**src/rtl/rr_grant_ctrl.sv**
```systemverilog
// Round-robin grant controller: registered one-hot grant, bounded hold time and one-cycle turnaround.
// Define RR_GRANT_ASSERT_EN to compile immediate grant-integrity assertions.
module rr_grant_ctrl #(
    parameter int N        = 4,
    parameter int MAX_HOLD = 8
) (
    input  logic                 clock,
    input  logic                 reset_n,
    input  logic [N-1:0]         req,
    output logic [N-1:0]         gnt,
    output logic [$clog2(N)-1:0] owner,
    output logic                 busy,
    output logic                 timeout
);

    localparam int IW = $clog2(N);
    localparam int HW = $clog2(MAX_HOLD + 1);

    typedef enum logic [1:0] {
        IDLE,
        GRANT,
        TURN
    } state_e;

    state_e          state_q, state_d;
    logic [N-1:0]    gnt_q, gnt_d;
    logic [IW-1:0]   owner_q, owner_d;
    logic [IW-1:0]   ptr_q, ptr_d;
    logic [HW-1:0]   hold_q, hold_d;
    logic            timeout_q, timeout_d;

    logic            pickValid;
    logic [IW-1:0]   pickIdx;
    logic [IW:0]     candSum;
    logic [IW-1:0]   cand;

    // Search upward from ptr, wrapping at N; the sum is one bit wider so the wrap can be detected.
    always_comb begin
        pickValid = 1'b0;
        pickIdx   = '0;
        candSum   = '0;
        cand      = '0;
        for (int i = 0; i < N; i++) begin
            candSum = {1'b0, ptr_q} + (IW+1)'(i);
            if (candSum >= (IW+1)'(N)) begin
                candSum = candSum - (IW+1)'(N);
            end
            cand = candSum[IW-1:0];
            if (!pickValid && req[cand]) begin
                pickValid = 1'b1;
                pickIdx   = cand;
            end
        end
    end

    always_comb begin
        state_d   = state_q;
        gnt_d     = gnt_q;
        owner_d   = owner_q;
        ptr_d     = ptr_q;
        hold_d    = hold_q;
        timeout_d = 1'b0;
        unique case (state_q)
            IDLE: begin
                if (pickValid) begin
                    state_d          = GRANT;
                    gnt_d            = '0;
                    gnt_d[pickIdx]   = 1'b1;
                    owner_d          = pickIdx;
                    hold_d           = HW'(1);
                end
            end
            GRANT: begin
                // A release on the limit cycle wins over preemption, so no timeout pulse then.
                if (!req[owner_q]) begin
                    state_d = TURN;
                    gnt_d   = '0;
                end else if (hold_q == HW'(MAX_HOLD)) begin
                    state_d   = TURN;
                    gnt_d     = '0;
                    timeout_d = 1'b1;
                end else begin
                    hold_d = hold_q + HW'(1);
                end
            end
            TURN: begin
                state_d = IDLE;
                ptr_d   = (owner_q == IW'(N - 1)) ? '0 : owner_q + IW'(1);
            end
            default: begin
                state_d = IDLE;
                gnt_d   = '0;
            end
        endcase
    end

    always_ff @(posedge clock or negedge reset_n) begin
        if (!reset_n) begin
            state_q   <= IDLE;
            gnt_q     <= '0;
            owner_q   <= '0;
            ptr_q     <= '0;
            hold_q    <= '0;
            timeout_q <= 1'b0;
        end else begin
            state_q   <= state_d;
            gnt_q     <= gnt_d;
            owner_q   <= owner_d;
            ptr_q     <= ptr_d;
            hold_q    <= hold_d;
            timeout_q <= timeout_d;
        end
    end

    assign gnt     = gnt_q;
    assign owner   = owner_q;
    assign busy    = |gnt_q;
    assign timeout = timeout_q;

`ifdef RR_GRANT_ASSERT_EN
    always @(posedge clock) begin
        if (reset_n) begin
            assert ($onehot0(gnt_q))
                else $error("[%0t] gnt not one-hot: gnt=%b", $time, gnt_q);
            assert (busy == |gnt_q)
                else $error("[%0t] busy disagrees with gnt: gnt=%b", $time, gnt_q);
            if (state_q == TURN) begin
                assert (gnt_q == '0)
                    else $error("[%0t] gnt active in TURN: gnt=%b", $time, gnt_q);
            end
            if (timeout_q) begin
                assert (gnt_q == '0)
                    else $error("[%0t] gnt active with timeout: gnt=%b", $time, gnt_q);
            end
            if (state_q == GRANT) begin
                assert (gnt_q == ({{(N-1){1'b0}}, 1'b1} << owner_q))
                    else $error("[%0t] gnt does not match owner: gnt=%b", $time, gnt_q);
            end
        end
    end
`else
    // Default build carries no checking logic.
`endif

endmodule
```
**config.mk**
```make
export PLATFORM = asap7
export DESIGN_NAME = rr_grant_ctrl
export DESIGN_NICKNAME = d
export VERILOG_FILES = /design/src/rtl/rr_grant_ctrl.sv
export SDC_FILE = /design/constraint.sdc
export NUM_CORES = 1
export LEC_CHECK = 0
export BUFFER_PORTS_ARGS = -buffer_cell BUFx4_ASAP7_75t_R
export CORE_ASPECT_RATIO = 1.1
export CORE_MARGIN = 0.5
export CORE_UTILIZATION = 37
export CORNER = TC
export CTS_CLUSTER_SIZE = 16
export DETAILED_ROUTE_END_ITERATION = 12
export MAX_ROUTING_LAYER = M5
export PLACE_DENSITY_LB_ADDON = 0.2
export SLEW_MARGIN = 20
export SYNTH_ARGS = -nofsm -noshare
export SYNTH_HDL_FRONTEND = slang
export SYNTH_SLANG_ARGS = --single-unit
```
**constraint.sdc**
```tcl
# times in ps, capacitances in fF
create_clock -name clock -period 670 [get_ports clock]
set_input_delay 134 -clock clock [delete_from_list [all_inputs] [get_ports clock]]
set_output_delay 134 -clock clock [all_outputs]
set_load 2 [all_outputs]
```
==> flow_summary.toml, run 1 <==
[run_status]
status = "completed"

[cts]
cts_root_buf = "BUFx2"
cts.sinks = 15
cts_buffers = 3
ctsHoldBuffers = 0
cts_tree = "done"
clk_pin_slew_worst_paths_ps = 26
cts_buffer_depth = 2
post_cts_resized = 0
clk_latency_ps = 42
cts_setup_buffers = 0
cts.htree.levels = 1

[timing]
fin_skew_ps = 3.14
period_share = 0.474
fin_crit_ps = 317
fmax_ghz = 3.15
worst_slew_pin_slew_ps = 70.4
fin_ws_ps = 353
rsz0062_at_grt = "no"
final-setup-viol-count = 0
relSlewSlack = 0.780
holdWs_ps = 60.8
finalHoldViolCount = 0
drv_slew = 0
fin_setup_tns_ps = 0

[floorplan]
fp.coreArea_sq_um = 33.0
io_pins = 14
dieArea_sq_um = 47.6
die_y_um = 7.18
start_util = 0.389
chipWidth_um = 6.62
rows = 22

[synth]
synthArstFlopShare = 1.00
ys_ff_latch = 15
syn_inst = 94
synth_ff_type = "DFFASRHQNx1"
synth.area.top_cells = "DFFASRHQNx1 44%, INVx1 5.8%, OAI22x1 5.7%, NAND2x1 5.4%, OA21x2 4.8%"
yosys_warnings = 1
synth_top_area_cell = "DFFASRHQNx1"
synth.avg_cell_area_sq_um = 0.137
yosysSeqAreaShare = 0.442
yosys.area.top_type_share = 0.442
ys_types = 25
synth_area_sq_um = 12.9

[global_route]
grt_max_degree = 16
grt_pass1_wl_um = 354
grt_overflow = 0
grt_pass1_vias = 843
track_usage = 0.0770

[placement]
dp_slack_ps = 318
dp_hpwl_um = 160
gp_congestion = 0.485
io_buffers = 13
dp_cells = 162

[run]
drv_cap = 0

[setup_path]
path_cells = "AND4x1, INVx1, BUFx4"
crit_family = "flip-flops"
crit_path_end_kind = "primary output"
worst-path-buf-inv = 2
cp-start-kind = "register"
critPathSlowestCell = "DFFASRHQNx1"
path_max_fanout = 3
critPathKind = "reg2out"
critical_path_required_ps = 536
max_stage_delay_ps = 71
crit_arrival_ps = 183

[layout]
seqCellArea_sq_um = 5.69
final_layout_size_suffix_gt1_frac = 0.295
instances_no_fill = 166
nets = 129
fillers = 187
multi_input_area_sq_um = 5.96
antenna-diode-count = 0
area_growth_pct = 24.5

[routing]
drtPass1Iterations = 3
vias = 902
drc = 0
wl_per_cell_um = 1.22
wirelength_um = 203
ant_nets = 0
drt_iter0_markers = 37
post_drt_via_cell_ratio = 5.43

[power_and_ir_drop]
p_leak_nw = 10.1
max-vdd-ir-drop_v = 0.00502
cellPowerDensity_nw_per_um2 = 9650

[worst_hold_path]
hold_class = "reg2reg"
==> worst paths after layout <==
check | end | depth (start not counted) | start | slack [ps]
worst max-delay path | busy | 3 | gnt[1] | 353
worst min-delay path | gnt[0] | 1 | gnt[0] | 61
worst max register to register | gnt[3] | 5 | owner[1] | 393
worst min register to register | gnt[0] | 1 | gnt[0] | 61
max in group asynchronous | owner[1] | 1 | reset_n | 564
min in group asynchronous | hold_q[0] | 1 | reset_n | 90
==> state kept, by name, summed over array words and instances, names as in the netlist <==
register,count
gnt,4
hold_q,4
owner,2
ptr_q,2
state_q,2
timeout,1
==> cell type report <==
cell class	count	share of cell area
inverter	18	0.0501
tie	15	0.0410
clock buffer	4	0.0182
sequential	15	0.355
multi-input combinational	57	0.372
timing repair buffer	13	0.0829
tap	44	0.0801
==> worst reg2reg max path: cells and delay by family (launching register included) <==
family,cells,stage delay [ps]
AOI/OAI and AO/OA,3,96
and+or+nand+nor,2,78
DFF,1,88
==> power breakdown <==
group	total (mW)	internal, mW	switching, mW
clock	0.0141	0.00607	0.00803
combinational	0.0842	0.0433	0.0409
sequential	0.0563	0.0399	0.0163
==> cell usage in the layout (no fill, tap or decap) <==
cell,count
OR3x1,3
OAI21x1,4
AO21x1,6
OR4x1,2
BUFx2,4
AO32x1,1
NAND2x1,8
AND4x1,2
NAND2x2,1
TIEHIx1,15
OA211x2,3
AND2x2,4
DFFASRHQNx1,15
INVx2,1
XOR2x2,1
OAI22x1,5
AOI21x1,2
INVx1,17
NOR2x1,3
OR2x2,2
OA22x2,1
AND3x1,2
AO221x1,1
BUFx4,13
OA21x2,6
==> layer usage <==
layer,global-route usage,vias to the layer above,wire [um]
M1,-,355,-
M2,0.132,503,82
M3,0.114,32,100
M4,0.0163,12,11
M5,0.0294,0,7
M6,-,0,0
M7,-,-,0
==> cells by family after synthesis <==
kind of cell | after synthesis | share of synthesized area
buf+inv | 21 | 0.0907
other cells | 1 | 0.00340
xor+xnor | 1 | 0.0125
flops | 15 | 0.442
simple gates | 27 | 0.193
compound gates | 29 | 0.259
==> synth_stat cells (all sizes together) (3+ instances only) <==
master	instances
OAI22	5
OA21	6
AO21	6
OR3	3
DFFASRHQN	15
OA211	3
NOR2	3
NAND2	9
BUF	3
OAI21	4
INV	18
AND2	4
==> through the flow <==
stage | utilization | power [mW] | area [sq um]
after global routing | 0.485 | 0.162 | 16.0
after floorplan | - | 0.126 | 13.5
after global placement | 0.476 | 0.142 | 15.7
final | 0.485 | 0.155 | 16.0
after CTS | 0.485 | 0.156 | 16.0
after detailed placement | 0.476 | 0.142 | 15.7
Power figures use the tool's default switching activity.
==> run 2: changes to the inputs <==
ABC_AREA = 1   (was default)
clock period = 320 ps   (was 670 ps; I/O delays follow)
==> run 2 against run 1 <==
Design area rose by 41%. Die area grew 41%. Routed wire length increased by 56%. Clock power increased by 130%. Critical path type is now reg2reg. Via count grew 38%. Worst setup slack lost 320 ps. First-iteration DRC count down 86%. Total power rose to 3.2 times the previous value. Global-route usage increased by 0.84 points. Critical path depth up 7. Sequential power rose by 85%. Synthesized cell count grew 55%.
==> flow_summary.toml, run 2 <==
[synth]
synth_top_area_cell = "DFFASRHQNx1"
synth_area_sq_um = 19.1
synthArstFlopShare = 1.00
yosysMostFrequentCell = "OAI21x1"
yosys.area.top_type_share = 0.298
ys_ff_latch = 15
synth_ff_type = "DFFASRHQNx1"
synth.top_cells.by_count = "26 x OAI21x1, 17 x INVx1, 17 x NAND2x1"
ys_types = 27
yosysSeqAreaShare = 0.298
syn_inst = 146
synth.avg_cell_area_sq_um = 0.131
synth.area.top_cells = "DFFASRHQNx1 30%, OAI21x1 16%, NAND2x1 7.8%, NOR2x1 7.3%, AOI21x1 4.9%"
yosys_warnings = 1

[cts]
cts_root_buf = "BUFx2"
cts.htree.levels = 1
cts_buffer_depth = 2
cts_buffers = 3
cts_setup_buffers = 0
cts_tree = "done"
post_cts_resized = 0
clk_pin_slew_worst_paths_ps = 34
cts.sinks = 15
clk_latency_ps = 46
ctsHoldBuffers = 0

[timing]
drv_slew = 0
fin_skew_ps = 5.46
rsz0062_at_grt = "no"
holdWs_ps = 14.5
final-setup-viol-count = 0
period_share = 0.885
fin_crit_ps = 283
finalHoldViolCount = 0
worst_slew_pin_slew_ps = 97.5
fmax_ghz = 3.53
relSlewSlack = 0.695
fin_setup_tns_ps = 0

[placement]
io_buffers = 13
dp_cells = 226
placed_area_sq_um = 22.2
dp_hpwl_um = 266
gp_congestion = 0.541

[routing]
drc = 0
m3_length_um = 174
wl_m4_um = 20
drt_iter0_markers = 5
wl_per_cell_um = 1.37
drtPass1Iterations = 2
vias = 1245
ant_nets = 0
wl_m2_um = 112
wirelength_um = 316
post_drt_via_cell_ratio = 5.41
highest_layer = "M5"

[layout]
area_growth_pct = 18.1
final_cell_area_sq_um = 22.5
final_layout_size_suffix_gt1_frac = 0.261
nets = 183
instances_no_fill = 230
antenna-diode-count = 0
final_common_cell = "OAI21x1"
fillers = 283
multi_input_area_sq_um = 11.8
seqCellArea_sq_um = 5.69
final_cell_mix = "26 x OAI21x1, 17 x INVx1, 17 x NAND2x1, 16 x NOR2x1"

[setup_path]
cp-start-kind = "register"
crit_path_end_kind = "register"
critPathKind = "reg2reg"
crit_arrival_ps = 312
r2r_slack_ps = 37
path_max_fanout = 16
reg2reg_depth = 10
critical_path_required_ps = 349

[worst_hold_path]
hold_class = "in2async"

[run_status]
status = "completed"

[power_and_ir_drop]
cellPowerDensity_nw_per_um2 = 22000
finalPower_mw = 0.495
max-vdd-ir-drop_v = 0.00346
p_leak_nw = 14.8

[global_route]
grt_pass1_wl_um = 534
grt_overflow = 0
grt_max_degree = 17
track_usage = 0.0854
grt_pass1_vias = 1257

[floorplan]
fp.coreArea_sq_um = 49.6
die_y_um = 8.53
start_util = 0.384
io_pins = 14
chipWidth_um = 7.85
dieArea_sq_um = 66.9
rows = 27

[run]
drv_cap = 0
## run 2: changes by cell type after synthesis, sizes merged, moves of 4 or more
| cell | before | now |
|---|---|---|
| NAND2 | 9 | 23 |
| AND2 | 4 | 9 |
| OAI21 | 4 | 26 |
| AOI21 | 2 | 8 |
| OA21 | 6 | 2 |
| NOR2 | 3 | 21 |
| OAI22 | 5 | 0 |
## run 2: final cells by class
type,instances,share of cell area
flip-flops and latches,15,0.252
tie cells,15,0.0291
inverters,19,0.0421
well taps,54,0.0699
clock buffers,3,0.00971
clock inverters,1,0.00388
multi-input cells,108,0.524
repair buffers,15,0.0693
## run 2: path summary, 6_finish.rpt
| path | endpoint | start |
|---|---|---|
| worst max-delay path | hold_q[3] | ptr_q[0] |
| worst min-delay path | owner[1] | reset_n |
| worst max register to register | hold_q[3] | ptr_q[0] |
| worst min register to register | hold_q[2] | hold_q[2] |
| max in group asynchronous | ptr_q[1] | reset_n |
| min in group clock | hold_q[2] | hold_q[2] |
## run 2: critical path, cell delays in order (launching register included)
cell         delay (ps)
DFFASRHQNx1          63
BUFx6f               33
INVx8                15
NOR2x1               23
NOR2x2               19
NOR2x2               17
NAND2x2              14
NAND2x2              15
AOI21x1              25
AND2x4               30
OAI21x1              12
## run 2: power breakdown
group	total, mW	internal, mW	leakage, nW	switching [mW]
Sequential	0.104	0.0808	2.43	0.0227
Combinational	0.360	0.138	12.0	0.222
Clock	0.0319	0.0112	0.307	0.0207
Total	0.495	0.230	14.8	0.265
## run 2: logic make-up after synthesis
family,Yosys count,synth area share
DFF,15,0.298
xor gates and xnor gates,3,0.0260
other,1,0.00229
AOI/OAI and AO/OA,42,0.246
buffers and inverters,22,0.0810
and+or+nand+nor,63,0.346
## run 2: through the flow
stage	setup WS [ps]	util
6_report	36.8	0.454
5_1_grt	23.1	0.454
4_1_cts	34.6	0.454
3_5_place_dp	31.4	0.448
3_3_place_gp	32.0	0.448
2_1_floorplan	38.4	-
## run 2: layer usage
layer  global-route usage  vias up
M7                      -        -
M6                      -        0
M5                 0.0217        0
M4                 0.0142       16
M3                  0.148       49
M2                  0.132      669
M1                      -      511
==> run 3: changes to the inputs <==
CORE_UTILIZATION = 59   (was 37)
==> run 3 against run 2 <==
Design area is 1.2% lower. First-iteration DRC count is 80% higher. Die area is 33% lower. Cell count is 4.8% lower. Clock skew is 1.8 ps lower. Worst hold slack better by 4.3 ps. Worst setup slack worse by 2.6 ps. Total power is 0.31% higher. Count of clock-buffer cells in the layout is 1 higher. Non-clock buffer count is 1 higher. Combinational power is 1% higher. Sequential power hardly changed.
==> flow_summary.toml, run 3 (synthesized netlist as in run 2, its figures left out) <==
[global_route]
grt_overflow = 0
grt_max_degree = 17
grt_pass1_vias = 1187
grt_pass1_wl_um = 515
track_usage = 0.118

[routing]
wirelength_um = 304
drc = 0
vias = 1261
wl_per_cell_um = 1.39
drt_iter0_markers = 9
drtPass1Iterations = 2
post_drt_via_cell_ratio = 5.76
ant_nets = 0

[timing]
period_share = 0.893
relSlewSlack = 0.694
final-setup-viol-count = 0
drv_slew = 0
finalHoldViolCount = 0
fin_skew_ps = 3.67
fin_setup_tns_ps = 0
worst_slew_pin_slew_ps = 97.8
fmax_ghz = 3.50
fin_crit_ps = 286
rsz0062_at_grt = "no"
holdWs_ps = 18.8

[layout]
final_cell_area_sq_um = 22.2
area_growth_pct = 16.7
final_layout_size_suffix_gt1_frac = 0.266
fillers = 169
final_common_cell = "OAI21x1"
seqCellArea_sq_um = 5.69
nets = 184
multi_input_area_sq_um = 11.8
antenna-diode-count = 0
final_cell_mix = "26 x OAI21x1, 17 x INVx1, 17 x NAND2x1, 16 x NOR2x1"
instances_no_fill = 219

[worst_hold_path]
hold_class = "in2async"

[cts]
cts_root_buf = "BUFx2"
post_cts_resized = 0
cts_buffers = 3
cts.sinks = 15
cts_setup_buffers = 0
clk_latency_ps = 43
cts_tree = "done"
cts_buffer_depth = 2
ctsHoldBuffers = 0
clk_pin_slew_worst_paths_ps = 27
cts.htree.levels = 1

[placement]
gp_congestion = 0.531
io_buffers = 13
placed_area_sq_um = 22.0
dp_hpwl_um = 258
dp_cells = 215

[setup_path]
path_max_fanout = 16
r2r_slack_ps = 34
critical_path_required_ps = 345
path_cells = "BUFx6f, INVx8, NAND2x2, NAND2x2, NOR2x2, AOI21x1, NOR2x1, NAND2x1, OAI21x1, OAI21x1"
timing.rr.end = "gnt[1]"
crit_path_end_kind = "register"
critPathKind = "reg2reg"
worst-path-buf-inv = 2
max_stage_delay_ps = 63
reg2reg_from = "ptr_q[0]"
crit_arrival_ps = 311
cp-start-kind = "register"
crit_family = "simple AND/OR/NAND/NOR gates"
critPathSlowestCell = "DFFASRHQNx1"
reg2reg_depth = 10

[power_and_ir_drop]
cellPowerDensity_nw_per_um2 = 22300
max-vdd-ir-drop_v = 0.0114
p_leak_nw = 14.9

[floorplan]
start_util = 0.629
fp.coreArea_sq_um = 30.3
io_pins = 14
die_y_um = 6.96
rows = 21
dieArea_sq_um = 44.7
chipWidth_um = 6.42

[run_status]
status = "completed"

[run]
drv_cap = 0
-- run 3: changes by cell type in the layout (fill, tap and decap cells not counted), sizes merged --
| cell | change |
|---|---|
| BUF | +2 |
| INV | -1 |
-- run 3: worst max path at each step --
stage / from / to / slack [ps] / depth (start not counted)
global route: ptr_q[0] / gnt[1] / 27 / 8
global placement: ptr_q[0] / gnt[1] / 35 / 8
finish: ptr_q[0] / gnt[1] / 34 / 10
detailed placement: ptr_q[0] / hold_q[3] / 33 / 10
CTS: ptr_q[0] / gnt[1] / 35 / 8
floorplan: ptr_q[0] / gnt[1] / 38 / 9
-- run 3: report_power, final --
group	internal [mW]	switching, mW	total (mW)
Clock	0.0127	0.0169	0.0296
Combinational	0.140	0.225	0.365
Sequential	0.0810	0.0213	0.102
Total	0.234	0.263	0.497
-- run 3: through the flow --
step,util,setup slack [ps],power [mW]
floorplan,-,38.4,0.427
global placement,0.724,35.2,0.464
detailed placement,0.724,32.9,0.468
CTS,0.734,35.3,0.498
global route,0.734,27.2,0.516
finish,0.734,34.2,0.497
-- run 3: layer usage --
metal | share of wire | wire, um | global-route usage | up-vias
M4 | 0.053 | 16 | 0.0253 | 12
M5 | 0.030 | 9 | 0.0312 | 0
M7 | 0 | 0 | - | -
M6 | 0 | 0 | - | 0
M3 | 0.57 | 173 | 0.193 | 49
M2 | 0.35 | 105 | 0.191 | 688
M1 | - | - | - | 512
-- run 3: layout make-up --
cell class,count,area share
well taps,42,0.0550
clock buffers,4,0.0131
tie cells,15,0.0295
multi-input cells,108,0.530
repair buffers,16,0.0740
inverters,19,0.0426
flip-flops and latches,15,0.256
